<file path="src/rtl/rf_pkg.sv">
// Shared constants and grant encoding for the register-file write-port arbiter.
package rf_pkg;

  localparam int unsigned ADDR_WIDTH = 6;
  localparam int unsigned DATA_WIDTH = 32;
  localparam int unsigned HI_ADDR    = 32;
  localparam int unsigned LO_ADDR    = 33;

  typedef enum logic [1:0] {
    GNT_NONE = 2'd0,
    GNT_WB   = 2'd1,
    GNT_MDU  = 2'd2,
    GNT_LR   = 2'd3
  } gnt_e;

endpackage

</file>
<file path="src/rtl/rf_wb_hold_buf.sv">
// One-entry valid/ready holding buffer with a saturating starvation counter.
// Ready stays low for one cycle after a grant, so the slot is never refilled
// in the same cycle it drains.
module rf_wb_hold_buf #(
  parameter int unsigned WIDTH        = 32,
  parameter int unsigned STARVE_LIMIT = 4,
  parameter int unsigned CNT_W        = 3
) (
  input  logic             clk,
  input  logic             rstn,
  input  logic             i_valid,
  input  logic [WIDTH-1:0] i_data,
  input  logic             i_grant,
  output logic             o_ready,
  output logic             o_full,
  output logic [WIDTH-1:0] o_data,
  output logic             o_starved
);

  logic             r_full;
  logic             r_drained;
  logic [WIDTH-1:0] r_data;
  logic [CNT_W-1:0] r_cnt;
  logic [CNT_W-1:0] w_limit;

  assign w_limit   = CNT_W'(STARVE_LIMIT);
  assign o_ready   = ~r_full & ~r_drained;
  assign o_full    = r_full;
  assign o_data    = r_data;
  assign o_starved = (r_cnt == w_limit);

  // Slot occupancy: drain on grant, capture on valid&ready.
  always_ff @(posedge clk) begin
    if (!rstn) begin
      r_full    <= 1'b0;
      r_drained <= 1'b0;
      r_data    <= '0;
    end else begin
      r_drained <= i_grant;
      if (i_grant) begin
        r_full <= 1'b0;
      end else if (i_valid && o_ready) begin
        r_full <= 1'b1;
        r_data <= i_data;
      end
    end
  end

  // Starvation count: cycles spent full without a grant, saturating.
  always_ff @(posedge clk) begin
    if (!rstn) begin
      r_cnt <= '0;
    end else if (!r_full || i_grant) begin
      r_cnt <= '0;
    end else if (r_cnt != w_limit) begin
      r_cnt <= r_cnt + 1'b1;
    end
  end

endmodule

</file>
<file path="src/rtl/rf_wb_arbiter.sv">
// Register-file write-port arbiter: writeback has fixed priority, the MDU
// (HI/LO double write) and load-return buffers are served round-robin, and
// a starvation stall holds writeback so buffered results always drain.
module rf_wb_arbiter
  import rf_pkg::*;
#(
  parameter int unsigned ADDR_WIDTH   = rf_pkg::ADDR_WIDTH,
  parameter int unsigned DATA_WIDTH   = rf_pkg::DATA_WIDTH,
  parameter int unsigned HI_ADDR      = rf_pkg::HI_ADDR,
  parameter int unsigned LO_ADDR      = rf_pkg::LO_ADDR,
  parameter int unsigned STARVE_LIMIT = 4,
  parameter int unsigned CNT_W        = 3
) (
  input  logic                    clk,
  input  logic                    rstn,
  input  logic                    i_wb_valid,
  input  logic [ADDR_WIDTH-1:0]   i_wb_addr,
  input  logic [DATA_WIDTH-1:0]   i_wb_data,
  output logic                    o_wb_stall,
  input  logic                    i_mdu_valid,
  output logic                    o_mdu_ready,
  input  logic [2*DATA_WIDTH-1:0] i_mdu_hilo,
  input  logic                    i_lr_valid,
  output logic                    o_lr_ready,
  input  logic [ADDR_WIDTH-1:0]   i_lr_addr,
  input  logic [DATA_WIDTH-1:0]   i_lr_data,
  output logic                    o_hilo_pending,
  output logic                    o_lr_pending,
  output logic [ADDR_WIDTH-1:0]   o_lr_pend_addr,
  output logic                    o_rf_wen,
  output logic                    o_rf_double_en,
  output logic [ADDR_WIDTH-1:0]   o_rf_waddr,
  output logic [DATA_WIDTH-1:0]   o_rf_wdata,
  output logic [2*DATA_WIDTH-1:0] o_rf_double_wdata,
  output logic                    o_proto_err
);

  localparam int unsigned LrW = ADDR_WIDTH + DATA_WIDTH;

  // Elaboration guards on parameter consistency.
  if (HI_ADDR >= (1 << ADDR_WIDTH) || LO_ADDR >= (1 << ADDR_WIDTH)) begin : g_bad_hilo
    $error("HI_ADDR/LO_ADDR outside register address range");
  end
  if ((1 << CNT_W) <= STARVE_LIMIT) begin : g_bad_cnt
    $error("CNT_W too narrow for STARVE_LIMIT");
  end

  gnt_e                    w_gnt;
  logic                    w_wb_req;
  logic                    w_gnt_mdu;
  logic                    w_gnt_lr;
  logic                    w_mdu_full;
  logic                    w_lr_full;
  logic                    w_mdu_starved;
  logic                    w_lr_starved;
  logic [2*DATA_WIDTH-1:0] w_mdu_data;
  logic [LrW-1:0]          w_lr_payload;
  logic [ADDR_WIDTH-1:0]   w_lr_addr;
  logic [DATA_WIDTH-1:0]   w_lr_data;

  logic                    r_rr_ptr;  // 0: MDU preferred, 1: LR preferred
  logic                    r_wb_stall;
  logic                    r_proto_err;
  logic                    r_rf_wen;
  logic                    r_rf_double_en;
  logic [ADDR_WIDTH-1:0]   r_rf_waddr;
  logic [DATA_WIDTH-1:0]   r_rf_wdata;
  logic [2*DATA_WIDTH-1:0] r_rf_double_wdata;

  rf_wb_hold_buf #(
    .WIDTH        (2 * DATA_WIDTH),
    .STARVE_LIMIT (STARVE_LIMIT),
    .CNT_W        (CNT_W)
  ) u_mdu_buf (
    .clk       (clk),
    .rstn      (rstn),
    .i_valid   (i_mdu_valid),
    .i_data    (i_mdu_hilo),
    .i_grant   (w_gnt_mdu),
    .o_ready   (o_mdu_ready),
    .o_full    (w_mdu_full),
    .o_data    (w_mdu_data),
    .o_starved (w_mdu_starved)
  );

  rf_wb_hold_buf #(
    .WIDTH        (LrW),
    .STARVE_LIMIT (STARVE_LIMIT),
    .CNT_W        (CNT_W)
  ) u_lr_buf (
    .clk       (clk),
    .rstn      (rstn),
    .i_valid   (i_lr_valid),
    .i_data    ({i_lr_addr, i_lr_data}),
    .i_grant   (w_gnt_lr),
    .o_ready   (o_lr_ready),
    .o_full    (w_lr_full),
    .o_data    (w_lr_payload),
    .o_starved (w_lr_starved)
  );

  assign w_lr_addr = w_lr_payload[LrW-1:DATA_WIDTH];
  assign w_lr_data = w_lr_payload[DATA_WIDTH-1:0];

  // Writes to r0 are dropped and do not take the port.
  assign w_wb_req = i_wb_valid && (i_wb_addr != '0);

  // Grant selection: WB first, then round-robin between full buffers.
  always_comb begin
    w_gnt = GNT_NONE;
    if (w_wb_req) begin
      w_gnt = GNT_WB;
    end else if (w_mdu_full && w_lr_full) begin
      w_gnt = r_rr_ptr ? GNT_LR : GNT_MDU;
    end else if (w_mdu_full) begin
      w_gnt = GNT_MDU;
    end else if (w_lr_full) begin
      w_gnt = GNT_LR;
    end
  end

  assign w_gnt_mdu = (w_gnt == GNT_MDU);
  assign w_gnt_lr  = (w_gnt == GNT_LR);

  // Registered write port, round-robin pointer, stall and protocol flag.
  always_ff @(posedge clk) begin
    if (!rstn) begin
      r_rr_ptr          <= 1'b0;
      r_wb_stall        <= 1'b0;
      r_proto_err       <= 1'b0;
      r_rf_wen          <= 1'b0;
      r_rf_double_en    <= 1'b0;
      r_rf_waddr        <= '0;
      r_rf_wdata        <= '0;
      r_rf_double_wdata <= '0;
    end else begin
      r_rf_wen       <= 1'b0;
      r_rf_double_en <= 1'b0;
      r_wb_stall     <= (w_mdu_starved && !w_gnt_mdu) || (w_lr_starved && !w_gnt_lr);
      if (i_wb_valid && r_wb_stall) begin
        r_proto_err <= 1'b1;
      end
      unique case (w_gnt)
        GNT_WB: begin
          r_rf_wen   <= 1'b1;
          r_rf_waddr <= i_wb_addr;
          r_rf_wdata <= i_wb_data;
        end
        GNT_MDU: begin
          r_rf_double_en    <= 1'b1;
          r_rf_double_wdata <= w_mdu_data;
          r_rr_ptr          <= 1'b1;
        end
        GNT_LR: begin
          // A buffered load to r0 drains without writing.
          if (w_lr_addr != '0) begin
            r_rf_wen   <= 1'b1;
            r_rf_waddr <= w_lr_addr;
            r_rf_wdata <= w_lr_data;
          end
          r_rr_ptr <= 1'b0;
        end
        GNT_NONE: begin
        end
      endcase
    end
  end

  assign o_wb_stall        = r_wb_stall;
  assign o_proto_err       = r_proto_err;
  assign o_hilo_pending    = w_mdu_full;
  assign o_lr_pending      = w_lr_full;
  assign o_lr_pend_addr    = w_lr_addr;
  assign o_rf_wen          = r_rf_wen;
  assign o_rf_double_en    = r_rf_double_en;
  assign o_rf_waddr        = r_rf_waddr;
  assign o_rf_wdata        = r_rf_wdata;
  assign o_rf_double_wdata = r_rf_double_wdata;

endmodule

</file>
<file path="config.mk">
export PLATFORM = asap7
export DESIGN_NAME = rf_wb_arbiter
export DESIGN_NICKNAME = d
export VERILOG_FILES = /design/src/rtl/rf_pkg.sv /design/src/rtl/rf_wb_hold_buf.sv /design/src/rtl/rf_wb_arbiter.sv
export SDC_FILE = /design/constraint.sdc
export NUM_CORES = 1
export LEC_CHECK = 0
export ABC_AREA = 1
export BUFFER_PORTS_ARGS = -buffer_cell BUFx2_ASAP7_75t_R
export CORE_MARGIN = 1
export CORE_UTILIZATION = 56
export CORNER = BC
export DETAILED_ROUTE_END_ITERATION = 12
export PLACE_DENSITY = 0.94
export SLEW_MARGIN = 10
export SYNTH_ARGS = -nofsm -noshare
export SYNTH_HDL_FRONTEND = slang
export SYNTH_SLANG_ARGS = --single-unit
</file>
<file path="constraint.sdc">
# times in ps, capacitances in fF
create_clock -name clk -period 225 [get_ports clk]
set_input_delay 56.25 -clock clk [delete_from_list [all_inputs] [get_ports clk]]
set_output_delay 56.25 -clock clk [all_outputs]
set_load 1 [all_outputs]
</file>
### Word level (Yosys, flattened, before mapping)

Cells that the tools add are included.

| storage, ports and cells | value |
|---|---|
| logic and storage cells | 73 |
| flip-flop bits (word level) | 219 |
| output and inout port bits | 116 |

| operators by class | value |
|---|---|
| equal/unequal tests | 8 |
| bitwise gates (word level) | 9 |
| mux-type cells | 13 |
| add/sub/neg operators | 2 |
| reductions and logical operators | 25 |

Operators with widths:

| kind | count |
|---|---|
| $pmux 32 s2 | 1 |
| $mux 32 | 1 |
| $pmux 6 s2 | 1 |
| $reduce_bool 6->1 | 2 |
| $mux 2 | 4 |
| $reduce_or 2->1 | 4 |
| $logic_and 1x1->1 | 7 |
| $not 1->1 | 7 |
| $add 3x1->3 const B | 2 |
| $eq 3x3->1 const B | 2 |
| $mux 6 | 1 |
| $ne 3x3->1 const B | 2 |
| $reduce_and 2->1 | 3 |
| $eq 2x2->1 const B | 2 |
| $logic_not 1->1 | 4 |
| $pmux 1 s2 | 2 |
| $reduce_bool 2->1 | 2 |
| $logic_or 1x1->1 | 3 |
| $mux 1 | 3 |
| $and 1x1->1 | 2 |
| $eq 2x1->1 const B | 1 |
| $ne 2x2->1 const B | 1 |

### Depth between registers and ports, before layout

Gate-level depths: netlist of run 1.

| depth | value |
|---|---|
| depth after elaboration | 8 |
| mapped depth | 10 |

### By module

From an unflattened synthesis of run 1, not the netlist that was laid out.

| unflattened totals | value |
|---|---|
| cells, all modules | 1,413 |
| area, all modules | 185.210 um^2 |

By module, submodules not included:

| module | instances | area an instance (um^2) | cells each | sequential area each (um^2) |
|---|---|---|---|---|
| rf_wb_arbiter | 1 | 96.782 | 795 | 31.201 |
| rf_wb_hold_buf (u_mdu_buf) | 1 | 54.748 | 381 | 20.120 |
| rf_wb_hold_buf (u_lr_buf) | 1 | 33.680 | 237 | 12.539 |

### Worst setup path after synthesis of run 1

OpenSTA, ideal clock, no wires.

| path | value |
|---|---|
| path kind | input to register |
| start | input port i_wb_addr[1] |
| end | register r_rf_wdata[24], in the netlist o_rf_wdata[24] |
| setup slack | 18.9 ps |
| library setup time | 15.3 ps |
| stages | 9 |
| path buffers | 3 |
| arrival time | 190.8 ps |
| cell sequence | NOR2x1 > NAND2x1 > OAI21x1 > BUFx3 > BUFx3 > BUFx3 > NAND3x1 > NOR2x1 > NOR2x1 |

| between the ends | value |
|---|---|
| cells in the longest elaborated chain, start to end | 6 |
| elaborated cells on any way between the ends | 9 |
| classes of those cells | 3 x eq/ne; 2 x mux; 4 x reduce/logical |

Ends and longest elaborated chain:

| item | RTL line | RTL |
|---|---|---|
| start, declared | rf_wb_arbiter.sv:17 | `input logic [ADDR_WIDTH-1:0] i_wb_addr,` |
| $reduce_bool 6->1 * | rf_wb_arbiter.sv:106 | `assign w_wb_req = i_wb_valid && (i_wb_addr != '0);` |
| $logic_and 1x1->1 * | rf_wb_arbiter.sv:106 |  |
| $mux 2 * | rf_wb_arbiter.sv:111 | `if (w_wb_req) begin` |
| $eq 2x2->1 or $eq 2x1->1 (tied branches) | rf_wb_arbiter.sv:143 | `unique case (w_gnt)` |
| $ne 2x2->1 (no line) or $reduce_bool 2->1 (tied branches) | - |  |
| $reduce_and 2->1 (no line) | - |  |
| end signal, assigned | rf_wb_arbiter.sv:147 | `r_rf_wdata <= i_wb_data;` |
| end signal, assigned | rf_wb_arbiter.sv:159 | `r_rf_wdata <= w_lr_data;` |
| end, declared | rf_wb_arbiter.sv:67 | `logic [DATA_WIDTH-1:0] r_rf_wdata;` |

Every way passes the cells marked *; elsewhere a longest branch is shown, timed or not.
A chain may end at the register's enable or synchronous reset.

### Worst setup path after layout of run 1

| path | value |
|---|---|
| start | register u_lr_buf.r_full, in the netlist u_lr_buf.o_full |
| end | register r_rf_wdata[2], in the netlist o_rf_wdata[2] |

| between the ends | value |
|---|---|
| cells in the longest elaborated chain, start to end | 7 |
| elaborated cells on any way between the ends | 11 |
| classes of those cells | 3 x eq/ne; 5 x mux; 3 x reduce/logical |

Ends and longest elaborated chain:

| item | RTL line | RTL |
|---|---|---|
| start, declared | rf_wb_hold_buf.sv:20 | `logic r_full;` |
| start signal, assigned | rf_wb_hold_buf.sv:35 | `r_full <= 1'b0;` |
| start signal, assigned | rf_wb_hold_buf.sv:41 | `r_full <= 1'b0;` |
| start signal, assigned | rf_wb_hold_buf.sv:43 | `r_full <= 1'b1;` |
| $mux 2 | rf_wb_arbiter.sv:117 | `end else if (w_lr_full) begin` |
| $mux 2 | rf_wb_arbiter.sv:115 | `end else if (w_mdu_full) begin` |
| $mux 2 * | rf_wb_arbiter.sv:113 | `end else if (w_mdu_full && w_lr_full) begin` |
| $mux 2 * | rf_wb_arbiter.sv:111 |  |
| $eq 2x2->1 or $eq 2x1->1 (tied branches) | rf_wb_arbiter.sv:143 |  |
| $ne 2x2->1 (no line) or $reduce_bool 2->1 (tied branches) | - |  |
| $reduce_and 2->1 (no line) | - |  |

Marks and branches as above.

==> key figures, run 1 <==
Status
  – Outcome: finished, final reports clean

Job
  – Max_cap viols: 0

Logic synthesis
  – Cell variety after synth: 22
  – Post-synth top cells: INVx1 (295), DFFHQNx1 (218), NAND3x1 (141)
  – Largest cells by area after synthesis: DFFHQNx1 (39%), NAND3x1 (14%), INVx1 (7.8%), AOI21x1 (7.5%), NOR2x1 (6.4%)
  – Synth async-reset ratio: 0%
  – Post-synth top area share: 38.6%
  – Synth warn: 1
  – Cell with the most instances after synthesis: INVx1
  – Cell taking the most area after synthesis: DFFHQNx1
  – Synthesized net count: 1,475
  – Syn avg cell area: 0.124 um^2
  – #FFs+latches synth: 218
  – Predominant post-synthesis flop cell: DFFHQNx1
  – Synthesized area: 165 um^2
  – Register area share after synthesis: 38.6%
  – Post-Syn Instances: 1,330

Clocking
  – Clk Latency, worst-skew pair: 72 ps
  – Root buffer cell: BUFx4
  – Worst-path clk slew: 12 ps
  – Htree depth: 1
  – Clock sink count: 218
  – CTS Buf Count: 25
  – CTS Buffer Depth: 3
  – TritonCTS clock tree: built

Floorplan
  – Chip height: 19.1 um
  – Initial Util: 56.6%
  – Die Wd: 19.1 um
  – IO Count: 261
  – Die area: 367 um^2
  – Area of the core: 291 um^2
  – Row cnt: 63

Routing
  – M4 WL: 475 um
  – DR iter-0 viols: 262
  – DR DRC count: 0
  – Routed Antenna Nets: 0
  – M2 WL: 1160 um
  – WL/cell: 1.93 um
  – DR vias: 11,300
  – Post-DR vias/cell: 6.67
  – M3 wire len: 1520 um
  – DR pass1 iterations: 4
  – Total wire length: 3280 um

GRT
  – Pin count of the biggest net entering global routing: 62
  – First-pass GRT wire length: 5270 um
  – Total grt overflow: 0
  – Gr usage total: 10.8%
  – Vias in the first global route: 11,000

Power and ir drop
  – Leakage power: 0.117 uW
  – Peak supply drop: 6450 uV
  – Pwr dens: 19,200 mW/mm^2

STA
  – Setup_tns: 0 ps
  – Worst Max-Slew Pin Slew: 116 ps
  – Min Tclk post-route: 218 ps
  – Worst Slack Setup Final: 7.08 ps
  – Final period utilization: 96.9%
  – Final Max Slew Viols: 0
  – Final Hold Viols: 0
  – Slew Limit Headroom: 63.8%
  – Max Fclk: 4.59 GHz
  – Fin Clk Skew: 5.04 ps
  – Endpoints failing setup: 0
  – WHS: 4.46 ps
  – RSZ-0062 raised after global routing: no

Worst setup path
  – WS Path Type: flop to flop
  – Critical path cell sequence: INVx2 -> OA21x2 -> OAI21x1 -> BUFx24 -> NAND3x1 -> NAND2x1 -> NOR2x1
  – Critical Path RT: 287 ps
  – Critical path peak fanout: 38
  – R2r worst-path depth: 7
  – Critical path launch point type: flop
  – FF-to-FF End: o_rf_wdata[2]
  – Crit Reg-Reg Startpoint: u_lr_buf.o_full
  – Crit path largest cell delay: 45 ps
  – Worst endpoint data arrival time: 280 ps
  – R2R Setup Slk: 7 ps
  – Crit path launch: u_lr_buf.o_full
  – Slowest library cell on the worst path: DFFHQNx1
  – End of the critical path: o_rf_wdata[2]
  – Worst Setup End Kind: flop

Cells and area
  – Area grow syn2layout: 16.4%
  – NumNets Final: 1,706
  – Post-layout util: 65.8%
  – N_diodes: 0
  – Share of layout cells above drive strength 1: 30.0%
  – Design Area, Final: 192 um^2

Placement
  – Worst slack, placed: 0.941 ps
  – Post-DP HPWL: 2440 um
  – Dpl cell area: 186 um^2
  – Gpl congestion: 0.558
  – PortBufs: 260

Worst hold path
  – Class of the worst hold path: input pin to flop
metal layers:
metal | GRT usage, % | vias to the layer above | part of all wire [%]
M5 | 2.61 | 0 | 3.8
M2 | 24.3 | 5870 | 35
M7 | 0 | - | 0
M6 | 0 | 0 | 0
M1 | - | 4558 | -
M4 | 4.51 | 143 | 14
M3 | 21.3 | 760 | 46
area by class of cell:
class | count | area (um^2)
Clock buffer | 37 | 5.57
Clock inverter | 2 | 0.146
Fill cell | 1295 | 99.5
Inverter | 296 | 13.0
Multi-Input combinational cell | 710 | 80.1
Sequential cell | 218 | 63.6
Tap cell | 126 | 3.67
Timing Repair Buffer | 310 | 25.7
cells in the final DEF, fill, tap and decap left out, types with 2 or more instances in the layout:
cell type	synthesis	layout
BUFx4	1	3
BUFx3	15	20
NAND3x1	141	141
AND3x1	5	3
BUFx24	0	3
OA21x2	2	2
OAI21x1	67	67
BUFx8	0	22
NAND2x1	118	117
INVx2	1	2
INVx3	0	4
BUFx4f	4	4
BUFx6f	1	28
AND2x2	39	39
INVx1	295	292
OA211x2	70	70
XNOR2x2	2	2
BUFx2	84	267
NOR2x1	121	121
XOR2x2	2	2
DFFHQNx1	218	217
AOI21x1	106	106
AO21x1	36	36
stage by stage:
step                cells  total power (uW)
floorplan            1330              2400
global placement     1657              2580
detailed placement   1657              2600
CTS                  1696              3690
global route         1699              3790
finish               1699              3690
critical path, delay by kind of cell (launching register included):
| family | cells | cell delay (ps) |
|---|---|---|
| and+or+nand+nor | 3 | 45 |
| DFF | 1 | 45 |
| AOI/OAI and AO/OA | 2 | 46 |
| buffers and inverters | 2 | 41 |
flip-flops by register name, summed over array words and instances, names as in the netlist:
register and flops:
u_lr_buf.r_cnt 3, u_mdu_buf.r_cnt 3, o_rf_wdata 32, o_proto_err 1, u_lr_buf.o_full 1, o_wb_stall 1, u_lr_buf.o_data 38, o_rf_waddr 6
u_mdu_buf.o_data 64, o_rf_double_wdata 64, u_mdu_buf.o_full 1, o_rf_wen 1, r_rr_ptr 1, u_lr_buf.r_drained 1, o_rf_double_en 1
cells by family (layout without fill, tap and decap cells):
group | Yosys count | in the layout | synth area share (%)
compound gates | 281 | 281 | 19.2
buf+inv | 402 | 645 | 12.9
xor+xnor | 4 | 4 | 0.390
simple gates | 425 | 425 | 28.9
flops | 218 | 218 | 38.6
where the power goes:
group | switching, uW | leakage (uW) | internal [uW]
combinational | 519 | 0.0769 | 356
clock | 511 | 0.00478 | 619
sequential | 64.2 | 0.0354 | 1620
repair_timing:
| action | in CTS | in global routing |
|---|---|---|
| gates resized for setup | 0 | 1 |
| endpoints found under the setup margin | 0 | 2 |
| setup buffers | 0 | 3 |
| hold buffers | 0 | 0 |
how the worst min path moves through the flow:
stage                                startpoint                    end  slack, ps  cells past startpoint
final                                      rstn               r_rr_ptr          4                      3
after global routing                       rstn               r_rr_ptr          3                      3
after CTS                                  rstn               r_rr_ptr          3                      3
after detailed placement  o_rf_double_wdata[24]  o_rf_double_wdata[24]         44                      3
after global placement    o_rf_double_wdata[52]  o_rf_double_wdata[52]         43                      3
after floorplan            o_rf_double_wdata[0]   o_rf_double_wdata[0]         45                      3
Note: power is estimated with default switching activity, not from simulation.
==> inputs of run 2 (changes only) <==
CORE_ASPECT_RATIO = 1.4   (was default)
PLACE_DENSITY = 0.82   (was 0.94)
==> key figures, run 2 (same netlist as run 1, synthesis figures left out) <==
STA
  – Min Tclk post-route: 218 ps
  – Worst Slack Setup Final: 6.83 ps
  – Final Max Slew Viols: 0
  – Endpoints failing setup: 0
  – Slew Limit Headroom: 63.3%
  – Fin Clk Skew: 5.53 ps
  – Worst Max-Slew Pin Slew: 117 ps
  – Final Hold Viols: 0
  – RSZ-0062 raised after global routing: no
  – Setup_tns: 0 ps
  – Final period utilization: 97.0%
  – Max Fclk: 4.58 GHz

Floorplan
  – Initial Util: 57.2%
  – Row cnt: 74
  – IO Count: 261
  – Die Wd: 16.5 um
  – Chip height: 22.3 um
  – Area of the core: 288 um^2
  – Die area: 368 um^2

Placement
  – Dpl cell area: 186 um^2
  – Gpl congestion: 0.555
  – Placed cell count: 1,677
  – Post-DP HPWL: 2360 um
  – PortBufs: 260
  – Worst slack, placed: 1.43 ps

Power and ir drop
  – Peak supply drop: 6970 uV
  – Pwr dens: 19,600 mW/mm^2
  – Leakage power: 0.117 uW

GRT
  – Vias in the first global route: 10,800
  – Gr usage total: 10.4%
  – Pin count of the biggest net entering global routing: 106
  – Total grt overflow: 0
  – First-pass GRT wire length: 5090 um

Routing
  – Routed Antenna Nets: 0
  – Post-DR vias/cell: 6.32
  – DR iter-0 viols: 172
  – Total wire length: 3160 um
  – DR vias: 10,900
  – WL/cell: 1.84 um
  – DR pass1 iterations: 6
  – DR DRC count: 0

Status
  – Outcome: finished, final reports clean

Worst setup path
  – Critical path cell sequence: INVx2 -> OA21x2 -> OAI21x1 -> BUFx6f -> NAND3x1 -> NAND2x1 -> NOR2x1
  – Worst endpoint data arrival time: 281 ps
  – Crit path largest cell delay: 45 ps
  – Worst Setup End Kind: flop
  – Critical Path RT: 288 ps
  – Critical path peak fanout: 38
  – R2r worst-path depth: 7
  – WS Path Type: flop to flop
  – Slowest library cell on the worst path: DFFHQNx1
  – Critical path launch point type: flop

Clocking
  – TritonCTS clock tree: built
  – CTS Buffer Depth: 3
  – Clock sink count: 218
  – CTS Buf Count: 24
  – Htree depth: 1
  – Root buffer cell: BUFx4
  – Clk Latency, worst-skew pair: 72 ps
  – # Post-CTS Setup Buffers: 0
  – Worst-path clk slew: 12 ps

Cells and area
  – Most common cell after layout, fill and taps aside: INVx1
  – Most frequent cells in the layout: INVx1 (292), BUFx2 (269), DFFHQNx1 (217)
  – N_diodes: 0
  – NumNets Final: 1,700
  – Fillers: 1,457
  – Layout Cells excl Fill: 1,721
  – Design Area, Final: 193 um^2
  – Area grow syn2layout: 17.1%
  – Share of layout cells above drive strength 1: 30.0%

Worst hold path
  – Hold depth: 3
  – Class of the worst hold path: input pin to flop

Job
  – Max_cap viols: 0
run 2: cell types whose count changed in the layout (fill, tap and decap cells not counted), sizes merged:
| cell | delta |
|---|---|
| BUF | +2 |
| INV | -2 |
run 2: final cells by class:
cell class	instances	area (um^2)	area share [%]
flip-flops and latches	218	63.6	33.0
clock buffers	44	6.56	3.40
multi-input cells	710	80.1	41.5
well taps	148	4.32	2.24
repair buffers	305	25.2	13.1
inverters	296	13.0	6.76
run 2: worst paths after layout:
check / from / end / slack [ps]
worst max-delay path: u_lr_buf.o_full / o_rf_wdata[4] / 7
worst min-delay path: i_lr_data[26] / u_lr_buf.o_data[26] / 11
worst max register to register: u_lr_buf.o_full / o_rf_wdata[4] / 7
worst min register to register: o_rf_double_wdata[25] / o_rf_double_wdata[25] / 44
run 2: where the power goes:
part / switching (uW) / internal [uW] / total (uW)
clock network: 518 / 724 / 1240
logic: 510 / 351 / 861
registers: 63.5 / 1620 / 1680
total: 1090 / 2700 / 3790
run 2: critical path, delay by kind of cell (launching register included):
family	cells	cell delay, ps
AOI/OAI and AO/OA	2	45
buffers and inverters	2	40
DFF	1	45
and+or+nand+nor	3	45
run 2: timing repair:
| action | in CTS | in global routing |
|---|---|---|
| endpoints found under the setup margin | 0 | 1 |
| hold buffers | 0 | 0 |
| gates resized for setup | 0 | 1 |
run 2: metal layers:
metal	vias up	track usage, %	wire length [um]
M2	5614	22.3	1130
M1	4552	-	-
M5	0	3.70	154
M4	152	2.79	321
M6	0	0	0
M7	-	0	0
M3	559	21.9	1560
run 2: stage by stage:
stage	utilization [%]	hold slack, ps	total power, uW
2_1_floorplan	-	44.5	2400
3_3_place_gp	64.6	43.2	2580
3_5_place_dp	64.6	43.7	2590
4_1_cts	66.9	7.42	3810
5_1_grt	66.9	6.29	3890
6_report	66.9	11.0	3790
==> inputs of run 3 (changes only) <==
clock period = 211 ps   (was 225 ps; I/O delays follow)
==> key figures, run 3 (same netlist as run 1, synthesis figures left out) <==
STA
  – Final Hold Viols: 0
  – Setup_tns: 0 ps
  – Slew Limit Headroom: 61.4%
  – Worst Max-Slew Pin Slew: 123 ps
  – Fin Clk Skew: 4.88 ps
  – Min Tclk post-route: 209 ps
  – Worst Slack Setup Final: 2.49 ps
  – Final period utilization: 98.8%
  – Max Fclk: 4.80 GHz
  – RSZ-0062 raised after global routing: yes
  – Final Max Slew Viols: 0
  – Endpoints failing setup: 0

Cells and area
  – Most common cell after layout, fill and taps aside: INVx1
  – Multi-input gate area: 80.1 um^2
  – Most frequent cells in the layout: INVx1 (291), BUFx2 (263), DFFHQNx1 (218)
  – Area grow syn2layout: 17.4%
  – Share of layout cells above drive strength 1: 30.3%
  – Post-layout util: 67.1%
  – Fillers: 1,425
  – NumNets Final: 1,717
  – Area occupied by registers: 63.6 um^2
  – N_diodes: 0

Worst setup path
  – Critical path launch point type: flop
  – WS Path Type: flop to output pin
  – Critical path cell sequence: BUFx3 -> AND2x4 -> BUFx6f
  – Buf+Inv Stages, Crit Path: 2
  – Critical path peak fanout: 4
  – Worst Setup End Kind: output pin
  – Worst endpoint data arrival time: 156 ps
  – Crit path largest cell delay: 38 ps
  – Slowest library cell on the worst path: DFFHQNx1
  – Critical Path RT: 158 ps
  – Critical path's top delay family: flip-flops

Clocking
  – Root buffer cell: BUFx4
  – CTS Buffer Depth: 3
  – Clock sink count: 218
  – TritonCTS clock tree: built
  – Htree depth: 1
  – Worst-path clk slew: 12 ps
  – Clk Latency, worst-skew pair: 71 ps
  – CTS Buf Count: 24

Power and ir drop
  – Leakage power: 0.118 uW
  – Peak supply drop: 6340 uV
  – Pwr dens: 19,900 mW/mm^2

Routing
  – Total wire length: 3210 um
  – DR iter-0 viols: 170
  – M3 wire len: 1590 um
  – M4 WL: 349 um
  – DR pass1 iterations: 4
  – Routed Antenna Nets: 0
  – Post-DR vias/cell: 6.38
  – WL/cell: 1.86 um
  – DR vias: 11,000
  – M2 WL: 1100 um
  – DR DRC count: 0

Floorplan
  – Initial Util: 57.2%
  – Row cnt: 74
  – Area of the core: 288 um^2
  – IO Count: 261
  – Die Wd: 16.5 um
  – Die area: 368 um^2
  – Chip height: 22.3 um

Placement
  – Worst slack, placed: -3.46 ps
  – Post-DP HPWL: 2410 um
  – PortBufs: 260
  – Gpl congestion: 0.546

GRT
  – Gr usage total: 10.5%
  – Total grt overflow: 0
  – Pin count of the biggest net entering global routing: 106
  – Vias in the first global route: 10,600
  – First-pass GRT wire length: 5130 um

Worst hold path
  – Class of the worst hold path: input pin to flop

Job
  – Max_cap viols: 0

Status
  – Outcome: finished, final reports clean
-- run 3: cell types whose count changed in the layout (fill, tap and decap cells not counted), moves of 5 or more --
cell,previous run,this run
BUFx12,5,0
BUFx2,269,263
BUFx3,15,25
BUFx6f,28,36
-- run 3: layer usage --
metal  part of all wire [%]  global-route usage (%)
M6                        0                       0
M4                       11                    3.14
M3                       50                    21.9
M5                      5.1                    3.75
M2                       34                    22.2
M7                        0                       0
-- run 3: power by group --
group,switching [uW],internal (uW)
sequential,65.8,1730
combinational,553,388
clock,528,580
total,1150,2700
-- run 3: tightest hold or removal path: cells and delay by family --
family                 cells  cell delay, ps
AOI/OAI and AO/OA          1              13
and+or+nand+nor            1              14
buffers and inverters      1              10
-- run 3: metrics by stage --
stage,power [uW],hold slack [ps],area (um^2),cells
3_3_place_gp,2770,43.2,188,1689
4_1_cts,3860,4.41,193,1725
6_report,3840,7.47,193,1728
2_1_floorplan,2560,44.5,165,1330
5_1_grt,3960,2.32,193,1728
3_5_place_dp,2780,43.5,188,1689
-- run 3: worst paths after layout --
kind                                               to  depth (start not counted)                  start  slack (ps)
worst max-delay path                      o_mdu_ready                          3       u_mdu_buf.o_full           2
worst min-delay path               u_lr_buf.o_data[6]                          3           i_lr_data[6]           7
worst max register to register   o_rf_double_wdata[2]                          6        u_lr_buf.o_full          10
worst min register to register  o_rf_double_wdata[31]                          3  o_rf_double_wdata[31]          44
-- run 3: repair_timing --
| item | 4_1_cts | 5_1_grt |
|---|---|---|
| hold buffers | 0 | 0 |
| pin swaps | 0 | 1 |
| setup endpoints to repair | 2 | 14 |
| resized for setup | 4 | 3 |
| setup buffers | 2 | 3 |
-- run 3: final cells by class --
cell class | count | area share [%]
multi-input combinational | 710 | 41.5
sequential | 218 | 32.9
timing repair buffer | 322 | 14.1
inverter | 296 | 6.75
clock buffer | 34 | 2.58
tap | 148 | 2.23
